==> src/rtl/if_fetch_stage.sv <==
// Instruction-fetch stage: owns the PC and issues one-outstanding reads to imem.
// Optional `FETCH_PERF_CNT_EN adds fetch/stall performance counters.
module if_fetch_stage #(
  parameter logic [31:0] RESET_PC = 32'h0000_0000
) (
  input  logic        Clk_40,
  input  logic        Rst_40,
  input  logic        Stall_40,
  input  logic        Redirect_40,
  input  logic [31:0] RedirectTarget_40,
  output logic        imem_req_40,
  output logic [31:0] imem_addr_40,
  input  logic        imem_ack_40,
  input  logic [31:0] imem_rdata_40,
  output logic [31:0] instruction_out_40,
  output logic [31:0] PCNow_out_40,
  output logic [31:0] PCNext4_out_40,
  output logic        Write_out_40,
`ifdef FETCH_PERF_CNT_EN
  output logic        Flush_out_40,
  output logic [31:0] FetchCount_out_40,
  output logic [31:0] StallCount_out_40
`else
  output logic        Flush_out_40
`endif
);

  typedef enum logic [1:0] {
    FETCH = 2'd0,
    HOLD  = 2'd1,
    DROP  = 2'd2
  } state_t;

  state_t      state;
  logic [31:0] pc;
  logic [31:0] hold_buf;
  logic [31:0] target;
  logic [31:0] pc_plus4;
  logic        ack_valid;
  logic        emit;
  logic [31:0] emit_data;

  assign target    = {RedirectTarget_40[31:2], 2'b00};
  assign pc_plus4  = pc + 32'd4;
  assign ack_valid = imem_req_40 && imem_ack_40;

  // An instruction reaches IF/ID either straight from memory or from the holding buffer.
  always_comb begin
    // NOTE: every always_comb output gets a default first so no latch is inferred.
    emit      = 1'b0;
    emit_data = imem_rdata_40;
    if (!Redirect_40 && !Stall_40) begin
      if (state == FETCH && ack_valid) begin
        emit = 1'b1;
      end else if (state == HOLD) begin
        emit      = 1'b1;
        emit_data = hold_buf;
      end
    end
  end

  // NOTE: sequential state uses non-blocking assignments so every register samples pre-edge values.
  always_ff @(posedge Clk_40 or posedge Rst_40) begin
    if (Rst_40) begin
      state              <= FETCH;
      pc                 <= RESET_PC;
      hold_buf           <= '0;
      imem_req_40        <= 1'b0;
      imem_addr_40       <= RESET_PC;
      instruction_out_40 <= '0;
      PCNow_out_40       <= '0;
      PCNext4_out_40     <= '0;
      Write_out_40       <= 1'b0;
      Flush_out_40       <= 1'b0;
    end else begin
      Write_out_40 <= emit;
      Flush_out_40 <= Redirect_40;
      if (emit) begin
        instruction_out_40 <= emit_data;
        PCNow_out_40       <= pc;
        PCNext4_out_40     <= pc_plus4;
        pc                 <= pc_plus4;
        imem_addr_40       <= pc_plus4;
      end
      unique case (state)
        FETCH: begin
          if (!imem_req_40) begin
            imem_req_40 <= 1'b1;
            if (Redirect_40) begin
              pc           <= target;
              imem_addr_40 <= target;
            end
          end else if (Redirect_40) begin
            pc <= target;
            // A returning ack lets the new address go out at once; otherwise wait it out.
            if (imem_ack_40) imem_addr_40 <= target;
            else             state        <= DROP;
          end else if (imem_ack_40 && Stall_40) begin
            hold_buf    <= imem_rdata_40;
            imem_req_40 <= 1'b0;
            state       <= HOLD;
          end
        end
        HOLD: begin
          if (Redirect_40) begin
            pc           <= target;
            imem_addr_40 <= target;
            imem_req_40  <= 1'b1;
            state        <= FETCH;
          end else if (!Stall_40) begin
            imem_req_40 <= 1'b1;
            state       <= FETCH;
          end
        end
        DROP: begin
          if (Redirect_40) pc <= target;
          if (ack_valid) begin
            imem_addr_40 <= Redirect_40 ? target : pc;
            state        <= FETCH;
          end
        end
        default: state <= FETCH;
      endcase
    end
  end

`ifdef FETCH_PERF_CNT_EN
  always_ff @(posedge Clk_40 or posedge Rst_40) begin
    if (Rst_40) begin
      FetchCount_out_40 <= '0;
      StallCount_out_40 <= '0;
    end else begin
      if (emit) FetchCount_out_40 <= FetchCount_out_40 + 32'd1;
      if (state == HOLD || (state == FETCH && imem_req_40 && !imem_ack_40))
        StallCount_out_40 <= StallCount_out_40 + 32'd1;
    end
  end
`endif

endmodule

==> config.mk <==
export PLATFORM = ihp-sg13g2
export DESIGN_NAME = if_fetch_stage
export DESIGN_NICKNAME = d
export VERILOG_FILES = /design/src/rtl/if_fetch_stage.sv
export SDC_FILE = /design/constraint.sdc
export NUM_CORES = 1
export LEC_CHECK = 0
export BUFFER_PORTS_ARGS = -buffer_cell sg13g2_buf_4
export CORE_MARGIN = 18
export CORE_UTILIZATION = 51
export CTS_CLUSTER_DIAMETER = 50
export DETAILED_ROUTE_END_ITERATION = 7
export PLACE_DENSITY_LB_ADDON = 0.1
export SLEW_MARGIN = 20
export SYNTH_ARGS = -nofsm -noshare
export SYNTH_HDL_FRONTEND = slang
export SYNTH_SLANG_ARGS = --single-unit
==> constraint.sdc <==
create_clock -name Clk_40 -period 4.1 [get_ports Clk_40]
set_input_delay 0.615 -clock Clk_40 [delete_from_list [all_inputs] [get_ports Clk_40]]
set_output_delay 0.615 -clock Clk_40 [all_outputs]
set_load 0.1 [all_outputs]
# == Word-level counts from Yosys, hierarchy flattened ==
# Cells that the tools add are included.
# Widths: inputs -> output; s select.
# totals
regBits,197
# classes
n_reduce_logical,12
addsub,1
bitwise_logic,1
eq_ne,7
muxes,31
# op_table
cell,count
$mux 32,13
$pmux 32 s3,1
$add 32x3->32 const B,1
$mux 2,7
$mux 1,8
$ne 3x3->1 const B,2
$pmux 2 s3,1
$reduce_and 5->1,1
$logic_and 1x1->1,4
$ne 2x2->1 const B,2
$reduce_and 4->1,1
$ne 3x2->1 const B,1
$reduce_or 3->1,1
$eq 2x1->1 const B,1
$eq 2x2->1 const B,1
$logic_not 1->1,2
$logic_not 2->1,1
$pmux 1 s2,1
$reduce_and 2->1,1
$reduce_bool 2->1,1
$not 1->1,1

# == Logic depth before layout (Yosys ltp) ==
# Gate-level depths: netlist (run 1).
# logic_depth
ltp_word,9
depth_mapped,10

# == Worst setup path after synthesis (run 1) ==
# Ideal clock, no wire load.
# synth_timing
path_type,input port to flip-flop
from,input Redirect_40
to,register imem_addr_40[16]
path_stages,9
t_arrival_ns,1.484
slack_ns,2.498
setup_ns,0.118
path_buffers,4
cell_sequence,buf_2 > mux2_1 > buf_4 > and2_1 > buf_2 > buf_4 > a22oi_1 > a221oi_1 > nand2b_1
# synth_via
elab_chain_len,8
# synth_rtl
element,line,rtl
start: declaration,9,"input logic Redirect_40,"
$logic_not 1->1,52,if (!Redirect_40 && !Stall_40) begin
$logic_and 1x1->1,52,
$mux 1,52,
$mux 32,78,if (emit) begin
$mux 32,96,if (imem_ack_40) imem_addr_40 <= target;
$mux 32,93,end else if (Redirect_40) begin
$mux 32,87,if (!imem_req_40) begin
$pmux 32 s3 (*),85,unique case (state)
end signal: assignment,83,imem_addr_40 <= pc_plus4;
end signal: assignment,91,imem_addr_40 <= target;
end signal: assignment,96,
end: declaration,12,"output logic [31:0] imem_addr_40,"
# Mark *: on every way between the ends. The rest lies on a longest branch, timed or not.
# A chain may end at the register's enable or synchronous reset.

# == Final worst setup path (run 1) ==
# layout_timing
from,input imem_ack_40
to,register PCNext4_out_40[31]
# layout_via
elab_chain_len,4
# layout_rtl
element,line,rtl
start: declaration,13,"input logic imem_ack_40,"
$logic_and 1x1->1,45,assign ack_valid = imem_req_40 && imem_ack_40;
$logic_and 1x1->1,53,if (state == FETCH && ack_valid) begin
$mux 1,53,
$mux 1,52,
end signal: assignment,81,PCNext4_out_40 <= pc_plus4;
end: declaration,17,"output logic [31:0] PCNext4_out_40,"
# No other way between the ends.

==> results of run 1 <==
## metal layers
metal | up-vias | routed length, um
Metal4 | 2 | 1140
Metal3 | 207 | 18600
Metal2 | 3963 | 20700
Metal5 | - | 17
Metal1 | 4369 | -
## cell families (layout without fill, tap and decap cells)
| kind of cell | count (synthesis) | in the layout | share of synthesized area (%) |
|---|---|---|---|
| AND/OR/NAND/NOR | 332 | 332 | 16.2 |
| AO/OA/AOI/OAI | 299 | 299 | 16.2 |
| flip-flops | 191 | 191 | 51.2 |
| buffers and inverters | 164 | 423 | 8.68 |
| XOR/XNOR | 31 | 31 | 2.46 |
| multiplexers | 53 | 53 | 5.26 |
| other | 1 | 4 | 0.0397 |
## power by group
group | switching [mW] | internal, mW
combinational | 1.80 | 0.728
sequential | 0.214 | 3.20
clock | 0.570 | 1.16
## how the worst min path moves through the flow
stage	from	endpoint	slack [ns]
floorplan	hold_buf[0]	hold_buf[0]	0.30
global placement	imem_addr_40[0]	imem_addr_40[0]	0.27
detailed placement	imem_addr_40[0]	imem_addr_40[0]	0.27
CTS	imem_addr_40[0]	imem_addr_40[0]	0.28
global route	imem_addr_40[1]	imem_addr_40[1]	0.29
finish	instruction_out_40[23]	instruction_out_40[23]	0.28
## cells in the mapped netlist (6+ instances only)
cell type / n / area [um^2]
nand2b_1: 40 / 363
buf_4: 21 / 305
inv_1: 48 / 261
and2_1: 15 / 136
and4_1: 6 / 87.1
o21ai_1: 169 / 1530
nor4_1: 6 / 65.3
nand4_1: 20 / 218
xnor2_1: 26 / 377
nor2b_1: 10 / 90.7
a221oi_1: 8 / 116
nor3_1: 13 / 118
a21oi_1: 37 / 336
buf_2: 39 / 354
nand2_1: 103 / 748
buf_1: 39 / 283
nand3_1: 38 / 345
a22oi_1: 54 / 586
nor2_1: 52 / 377
dfrbpq_1: 191 / 9360
mux2_1: 53 / 962
a21o_1: 31 / 394
buf_8: 16 / 377
## cells in the final DEF (no fill, tap or decap), types with 8 or more instances in the layout
cell	count
nor2b_1	10
xnor2_1	26
and2_1	15
o21ai_1	169
a21oi_1	37
a21o_1	31
a22oi_1	54
nor2_1	52
nand2_1	103
buf_8	33
dfrbpq_1	191
a221oi_1	8
buf_16	16
nand4_1	20
buf_4	193
nand3_1	38
inv_1	49
nor3_1	13
buf_1	131
mux2_1	53
nand2b_1	40
## layout make-up
class | instances | area, um^2
Clock buffer | 49 | 1500
Clock inverter | 1 | 5.44
Fill cell | 1756 | 12800
Inverter | 49 | 269
Multi-Input combinational cell | 715 | 7340
Sequential cell | 191 | 9360
Tie cell | 4 | 29.0
Timing Repair Buffer | 324 | 3750
## per-stage QoR
stage,utilization [%],worst slack [ns],cells
6_report,63.5,2.03,1333
5_1_grt,63.5,1.83,1333
4_1_cts,63.5,2.07,1333
3_5_place_dp,59.2,1.67,1283
3_3_place_gp,59.2,1.69,1283
2_1_floorplan,-,0.0368,1074
## worst max-delay path, stage by stage
cell and delay [ns]:
buf_4 0.09, a21o_1 0.16, nand2_1 0.24, inv_2 0.15, buf_1 0.17, buf_1 0.15
buf_1 0.18, buf_1 0.21, nand2_1 0.14, mux2_1 0.16, o21ai_1 0.04
## sequential cells by signal, summed over array words and instances (netlist names)
| register | count |
|---|---|
| Flush_out_40 | 1 |
| PCNext4_out_40 | 30 |
| PCNow_out_40 | 30 |
| Write_out_40 | 1 |
| hold_buf | 32 |
| imem_addr_40 | 32 |
| imem_req_40 | 1 |
| instruction_out_40 | 32 |
| pc | 30 |
| state | 2 |
==> flow_metrics.py, run 1 <==
metrics = {
    "finish": {
        "drive_gt1_share_pct": 19.0,
        "syn_to_final_growth_pct": 21.7,
        "final_nets": 1403,
        "diodes": 0,
        "fin_area_um2": 22300,
    },
    "die": {
        "pin_count": 200,
        "dieArea_um2": 50800,
        "taps": 0,
        "dieWidth_um": 225,
        "start_util_pct": 52.2,
        "die_h_um": 225,
        "coreArea_um2": 35000,
        "rows": 49,
    },
    "cts": {
        "clockRootBuffer": "buf_8",
        "clk_pin_slew_ns": 0.03,
        "cts_buffer_depth": 3,
        "clock_latency_ns": 0.37,
        "cts_resized": 0,
        "clock-sinks": 191,
        "hold_buffers": 0,
        "cts_tree": "built",
        "cts_setup_buffers": 0,
        "cts_buffers": 49,
        "htree_levels": 5,
    },
    "yosys": {
        "ys_ff_latch": 191,
        "ys.flop_type": "dfrbpq_1",
        "synth_area_um2": 18300,
        "ys_types": 36,
        "synth.avg_cell_area_um2": 17.1,
        "yosysSeqAreaShare_pct": 51.2,
        "synth_warnings": 1,
        "syn_inst": 1071,
    },
    "sta": {
        "tns_ns": 0,
        "drv_fanout": 1,
        "fin_crit_ns": 2.07,
        "fmax_mhz": 484,
        "fin_hold_ws_ns": 0.282,
        "fin_skew_ns": 0.00504,
        "tightest_slew_ns": 0.540,
        "post-route-period-util_pct": 50.4,
        "setup_violations": 0,
        "slew_viol_final": 0,
        "finalHoldViolCount": 0,
        "rsz0062_at_grt": "no",
        "relSlewSlack_pct": 78.5,
    },
    "place": {
        "routabilityCongestion": 0.512,
        "placed_area_um2": 20700,
        "port_buffers": 193,
        "hpwl_um": 31300,
    },
    "status": {
        "status": "finished, violations left",
        "violations": "max-fanout violations",
    },
    "global_route": {
        "use_metal3_pct": 17.2,
        "grt_busiest_layer": "Metal2",
        "antenna_found_initial": 0,
        "grt_usage_pct": 10.5,
        "use_metal2_pct": 25.5,
        "grt.overflow.total": 0,
        "grt_pass1_wl_um": 62300,
        "use_metal4_pct": 0.215,
        "grt_max_degree": 17,
        "grt_pass1_vias": 8782,
    },
    "critical_path": {
        "crit_arrival_ns": 2.31,
        "worstSetupStartpointType": "primary input",
        "r2r_slack_ns": 2.13,
        "crit_type": "primary input to flip-flop",
        "crit_start": "imem_ack_40",
        "cp-endpoint": "PCNext4_out_40[31]",
        "r2r_cells": 6,
        "cp_data_required_time_ns": 4.34,
        "r2r_end": "imem_addr_40[28]",
        "end_kind": "flip-flop",
        "crit_fanout": 8,
        "r2r_start": "pc[7]",
    },
    "route": {
        "routed_wl_um": 40400,
        "ant_nets": 0,
        "vias_per_cell": 6.41,
        "drc": 0,
        "drtIter0Drc": 468,
        "dr.pass1.iters": 5,
        "wl_per_cell_um": 30.3,
        "vias": 8541,
    },
    "hold_path": {
        "whs_path_depth": 2,
        "hold_class": "flip-flop to flip-flop",
    },
    "pwr": {
        "max-vdd-ir-drop_v": 0.00440,
        "total_power_mw": 7.67,
        "power_density_nw_per_um2": 345,
        "power.leakage_nw": 969,
    },
    "job": {
        "drv_cap": 0,
    },
}
Power figures use the tool's default switching activity.
==> run 2, diff against run 1 <==
ABC_AREA = 1   (was unset)
CORE_UTILIZATION = 50   (was 51)
clock period = 1.7 ns   (was 4.1 ns; I/O delays follow)
==> flow_metrics.py, run 2 <==
metrics = {
    "die": {
        "die_h_um": 221,
        "rows": 48,
        "dieWidth_um": 221,
        "dieArea_um2": 48600,
        "start_util_pct": 51.1,
        "taps": 0,
        "pin_count": 200,
        "coreArea_um2": 33400,
    },
    "finish": {
        "final_common_cell": "nand2_1",
        "drive_gt1_share_pct": 21.9,
        "syn_to_final_growth_pct": 33.5,
        "diodes": 0,
        "utilization_pct": 68.2,
        "final_nets": 1582,
        "multi_input_area_um2": 6500,
        "final_cell_mix": "215 x nand2_1, 198 x buf_4, 189 x buf_1, 188 x dfrbpq_1, 162 x o21ai_1",
        "reg_top3": "hold_buf x32, imem_addr_40 x32, instruction_out_40 x32",
        "fillers": 1618,
        "fin_area_um2": 22700,
        "seq_area_um2": 9360,
    },
    "sta": {
        "fin_skew_ns": 0.00431,
        "fmax_mhz": 424,
        "tns_ns": -17.97,
        "fin_crit_ns": 2.36,
        "relSlewSlack_pct": 90.3,
        "tightest_slew_ns": 0.242,
        "setup_ws_ns": -0.658,
        "setup_violations": 44,
        "slew_viol_final": 0,
        "drv_fanout": 1,
        "finalHoldViolCount": 0,
        "rsz0062_at_grt": "yes",
        "post-route-period-util_pct": 139,
    },
    "cts": {
        "clockRootBuffer": "buf_8",
        "clock_latency_ns": 0.37,
        "cts_buffers": 49,
        "cts_tree": "built",
        "clk_pin_slew_ns": 0.03,
        "clock-sinks": 191,
        "htree_levels": 5,
        "cts_buffer_depth": 3,
    },
    "route": {
        "drc": 0,
        "vias": 8794,
        "vias_per_cell": 5.81,
        "wl_per_cell_um": 26.2,
        "ant_nets": 0,
        "drtIter0Drc": 423,
        "dr.pass1.iters": 5,
        "routed_wl_um": 39700,
    },
    "yosys": {
        "synth_comb_area_leader": "simple AND/OR/NAND/NOR gates",
        "synth_commonest_cells": "231 x nand2_1, 191 x dfrbpq_1, 162 x o21ai_1",
        "synth.most_common_cell": "nand2_1",
        "synth_compound_area_share_pct": 14.0,
        "synth_area_leaders": "dfrbpq_1 55%, nand2_1 9.8%, o21ai_1 8.6%",
        "ys_ff_latch": 191,
        "yosysSeqAreaShare_pct": 54.9,
        "synth_area_um2": 17000,
        "synth_warnings": 1,
        "ys_types": 25,
        "synth_xor_area_share_pct": 0,
        "synth.avg_cell_area_um2": 15.3,
        "synthMuxAreaShare_pct": 3.30,
        "synth_top_cell_area_share_pct": 54.9,
        "ys.flop_type": "dfrbpq_1",
        "synthSimpleGateAreaFrac_pct": 20.2,
        "yosys.area.top_type": "dfrbpq_1",
        "syn_inst": 1111,
    },
    "critical_path": {
        "crit_arrival_ns": 2.61,
        "crit_fanout": 3,
        "r2r_end": "imem_addr_40[29]",
        "worstSetupStartpointType": "flip-flop",
        "cp_data_required_time_ns": 1.95,
        "r2r_start": "pc[3]",
        "r2r_cells": 22,
        "end_kind": "flip-flop",
        "crit_type": "flip-flop to flip-flop",
        "r2r_slack_ns": -0.66,
    },
    "pwr": {
        "power_density_nw_per_um2": 1020,
        "total_power_mw": 23.1,
        "max-vdd-ir-drop_v": 0.0354,
        "power.leakage_nw": 839,
    },
    "global_route": {
        "grt_pass1_vias": 9104,
        "grt_max_degree": 17,
        "grt_pass1_wl_um": 62100,
        "antenna_found_initial": 0,
        "grt_usage_pct": 11.0,
        "grt.overflow.total": 0,
    },
    "hold_path": {
        "whs_path_depth": 3,
        "hold_start": "RedirectTarget_40[19]",
        "hold_class": "primary input to flip-flop",
        "whs_endpoint": "pc[19]",
    },
    "status": {
        "violations": "max-fanout violations, negative setup slack",
        "status": "finished, violations left",
    },
    "place": {
        "port_buffers": 193,
        "hpwl_um": 30800,
        "placed_area_um2": 20800,
        "routabilityCongestion": 0.521,
        "post-place-ws_ns": -0.547,
    },
    "job": {
        "drv_cap": 0,
    },
}
[run 2: cell count changes after synthesis, moves of 26 or more]
cell / delta
nand2_1: +128
inv_1: +88
nand3_1: +45
buf_2: -39
a21o_1: -30
buf_1: +26
xnor2_1: -26
[run 2: how the worst max path moves through the flow]
stage / from / endpoint / slack [ns]
6_report: pc[3] / imem_addr_40[29] / -0.66
5_1_grt: pc[3] / imem_addr_40[29] / -0.87
4_1_cts: pc[3] / imem_addr_40[31] / -0.52
3_5_place_dp: pc[3] / pc[30] / -0.55
3_3_place_gp: pc[3] / pc[30] / -0.49
2_1_floorplan: pc[3] / imem_addr_40[28] / -0.37
[run 2: metal layers]
layer	part of all wire (%)	global-route usage (%)	vias to the layer above	wire (um)
Metal1	-	-	4599	-
Metal2	51	26.6	3981	20300
Metal3	45	17.6	208	18000
Metal4	3.3	0.625	6	1320
Metal5	0.11	0	-	43
[run 2: logic make-up (layout without fill, tap and decap cells)]
kind of cell           after synthesis  after routing
AND/OR/NAND/NOR                    427            427
AO/OA/AOI/OAI                      256            256
buffers and inverters              205            604
flip-flops                         191            191
multiplexers                        31             31
other                                1              4
[run 2: what timing repair did]
| action | CTS | global route |
|---|---|---|
| gates resized for setup | 27 | 26 |
| setup buffers | 49 | 14 |
| setup endpoints to repair | 39 | 67 |
| hold buffers | 0 | 0 |
| hold endpoints to repair | 0 | 0 |
| pin swaps | 18 | 14 |
[run 2: cell type report]
class,instances,share of cell area (%)
Timing Repair Buffer,415,20.0
Multi-Input combinational cell,714,28.6
Clock inverter,1,0.0239
Inverter,138,3.42
Tie cell,4,0.128
Sequential cell,191,41.2
Clock buffer,50,6.65
[run 2: stage by stage]
stage	cells	hold slack, ns
after floorplan	1114	0.270
after global placement	1431	0.279
after detailed placement	1431	0.279
after CTS	1531	0.0531
after global routing	1513	0.0541
final	1513	0.0677
[run 2: critical path, stage by stage, from the launching register on]
cell and delay (ns):
dfrbpq_2 0.19, nand2_2 0.06, nor3_2 0.13, buf_1 0.09
nand4_1 0.14, nor3_2 0.14, nand4_1 0.11, buf_2 0.11
nor3_2 0.08, nand4_1 0.18, nor3_2 0.14, nand3_1 0.11
buf_4 0.10, nor2_2 0.07, nand2_2 0.06, nor2_2 0.09
buf_1 0.11, nand2_2 0.07, nand2_2 0.04, nand2b_2 0.06
o21ai_1 0.05, nand2_1 0.07, nand2_1 0.03
[run 2: report_power, final]
group | switching [mW] | total, mW | internal (mW)
clock | 1.38 | 4.18 | 2.80
combinational | 6.91 | 9.55 | 2.65
sequential | 0.716 | 9.39 | 8.68
total | 9.00 | 23.1 | 14.1
==> run 3, diff against run 2 <==
ABC_AREA = 0   (was 1)
CORE_UTILIZATION = 51   (was 50)
==> flow_metrics.py, run 3 (same netlist as run 1, synthesis figures left out) <==
metrics = {
    "cts": {
        "clockRootBuffer": "buf_8",
        "cts_buffer_depth": 3,
        "cts_setup_buffers": 0,
        "clock_latency_ns": 0.37,
        "hold_buffers": 0,
        "cts_buffers": 49,
        "cts_resized": 0,
        "cts_tree": "built",
        "htree_levels": 5,
        "clk_pin_slew_ns": 0.03,
        "clock-sinks": 191,
    },
    "finish": {
        "final_nets": 1446,
        "drive_gt1_share_pct": 20.3,
        "reg_top3": "hold_buf x32, imem_addr_40 x32, instruction_out_40 x32",
        "fillers": 1769,
        "syn_to_final_growth_pct": 23.9,
        "final_cell_mix": "194 x buf_4, 191 x dfrbpq_1, 169 x o21ai_1, 149 x buf_1, 103 x nand2_1",
        "diodes": 0,
        "final_common_cell": "buf_4",
    },
    "sta": {
        "slew_viol_final": 0,
        "relSlewSlack_pct": 84.5,
        "tightest_slew_ns": 0.389,
        "fin_crit_ns": 1.57,
        "tns_ns": 0,
        "setup_violations": 0,
        "finalHoldViolCount": 0,
        "rsz0062_at_grt": "no",
        "post-route-period-util_pct": 92.3,
        "fin_skew_ns": 0.00476,
        "fmax_mhz": 637,
        "drv_fanout": 1,
    },
    "global_route": {
        "antenna_found_initial": 0,
        "grt_max_degree": 17,
        "grt_usage_pct": 10.7,
        "grt_pass1_wl_um": 63400,
        "grt.overflow.total": 0,
        "grt_pass1_vias": 9030,
    },
    "critical_path": {
        "crit_type": "flip-flop to flip-flop",
        "crit_arrival_ns": 1.82,
        "slowest_stage": "nor4_2",
        "r2r_cells": 5,
        "cp-endpoint": "imem_addr_40[29]",
        "cp_cell_sequence": "nand4_1 -> nor4_2 -> nand3_1 -> a221oi_1 -> nand3b_1",
        "worstSetupStartpointType": "flip-flop",
        "cp_data_required_time_ns": 1.95,
        "crit_path_max_incr_delay_ns": 0.42,
        "crit_fanout": 7,
        "crit_family": "simple AND/OR/NAND/NOR gates",
        "worst-path-stages": 5,
        "r2r_end": "imem_addr_40[29]",
        "end_kind": "flip-flop",
        "cp.buffers_inverters": 0,
        "crit_start": "pc[19]",
        "r2r_slack_ns": 0.13,
        "r2r_start": "pc[19]",
    },
    "status": {
        "violations": "max-fanout violations",
        "status": "finished, violations left",
    },
    "job": {
        "drv_cap": 0,
    },
    "hold_path": {
        "hold_class": "primary input to flip-flop",
    },
    "route": {
        "wl_metal4_um": 1180,
        "wl_metal3_um": 18800,
        "drc": 0,
        "routed_wl_um": 41000,
        "wl_per_cell_um": 29.8,
        "drtIter0Drc": 439,
        "dr.pass1.iters": 5,
        "drt-metal2-wl_um": 20900,
        "vias_per_cell": 6.26,
        "vias": 8613,
        "ant_nets": 0,
    },
    "place": {
        "routabilityCongestion": 0.519,
        "hpwl_um": 32000,
        "port_buffers": 193,
    },
    "die": {
        "die_h_um": 225,
        "dieArea_um2": 50800,
        "dieWidth_um": 225,
        "rows": 49,
        "taps": 0,
        "coreArea_um2": 35000,
        "pin_count": 200,
        "start_util_pct": 52.2,
    },
    "pwr": {
        "max-vdd-ir-drop_v": 0.0354,
        "power_density_nw_per_um2": 819,
        "total_power_mw": 18.6,
        "power.leakage_nw": 942,
    },
}
[run 3: cell types whose count changed in the layout (fill, tap and decap cells not counted), moves of 18 or more]
cell,change
a21oi_1,-18
nand2_1,-112
xnor2_1,+26
a22oi_1,+20
nand3_1,-45
a21o_1,+30
mux2_1,+22
buf_1,-40
nand2_2,-24
inv_1,-80
nand2b_1,+19
[run 3: routing by layer]
metal	vias to the layer above	global-route usage (%)	part of all wire, %
Metal2	3947	25.7	51
Metal1	4462	-	-
Metal3	200	17.6	46
Metal5	-	0	0.012
Metal4	4	0.267	2.9
[run 3: power by group]
group	total, mW	switching (mW)	internal (mW)
Sequential	8.21	0.502	7.71
Clock	4.17	1.38	2.79
Combinational	6.17	4.37	1.79
[run 3: through the flow]
stage | cells | hold slack [ns] | worst slack, ns | instance area, um^2 | util (%)
after floorplan | 1074 | 0.287 | 0.114 | 18300 | -
after global placement | 1326 | 0.275 | 0.192 | 21200 | 60.4
after detailed placement | 1326 | 0.274 | 0.163 | 21200 | 60.4
after CTS | 1376 | 0.0314 | 0.165 | 22700 | 64.7
after global routing | 1376 | 0.0264 | 0.0389 | 22700 | 64.7
final | 1376 | 0.0474 | 0.130 | 22700 | 64.7
[run 3: cell type report]
class / count / area [um^2] / share of cell area (%)
sequential: 191 / 9360 / 41.3
multi-input combinational: 715 / 7340 / 32.4
timing repair buffer: 367 / 4160 / 18.3
clock buffer: 49 / 1500 / 6.64
inverter: 49 / 274 / 1.21
tie: 4 / 29.0 / 0.128
clock inverter: 1 / 5.44 / 0.0240
[run 3: worst min-delay path by stage]
stage / startpoint / end / slack, ns / cells past startpoint
finish: RedirectTarget_40[26] / pc[26] / 0.05 / 3
global route: RedirectTarget_40[29] / pc[29] / 0.03 / 3
CTS: RedirectTarget_40[26] / pc[26] / 0.03 / 3
detailed placement: imem_addr_40[0] / imem_addr_40[0] / 0.27 / 1
global placement: instruction_out_40[28] / instruction_out_40[28] / 0.28 / 2
floorplan: Redirect_40 / Flush_out_40 / 0.29 / 0
[run 3: tightest hold or removal path, delay by kind of cell]
| family | cells | cell delay (ns) |
|---|---|---|
| compound gates | 1 | 0.04 |
| simple gates | 1 | 0.03 |
| buf+inv | 1 | 0.06 |
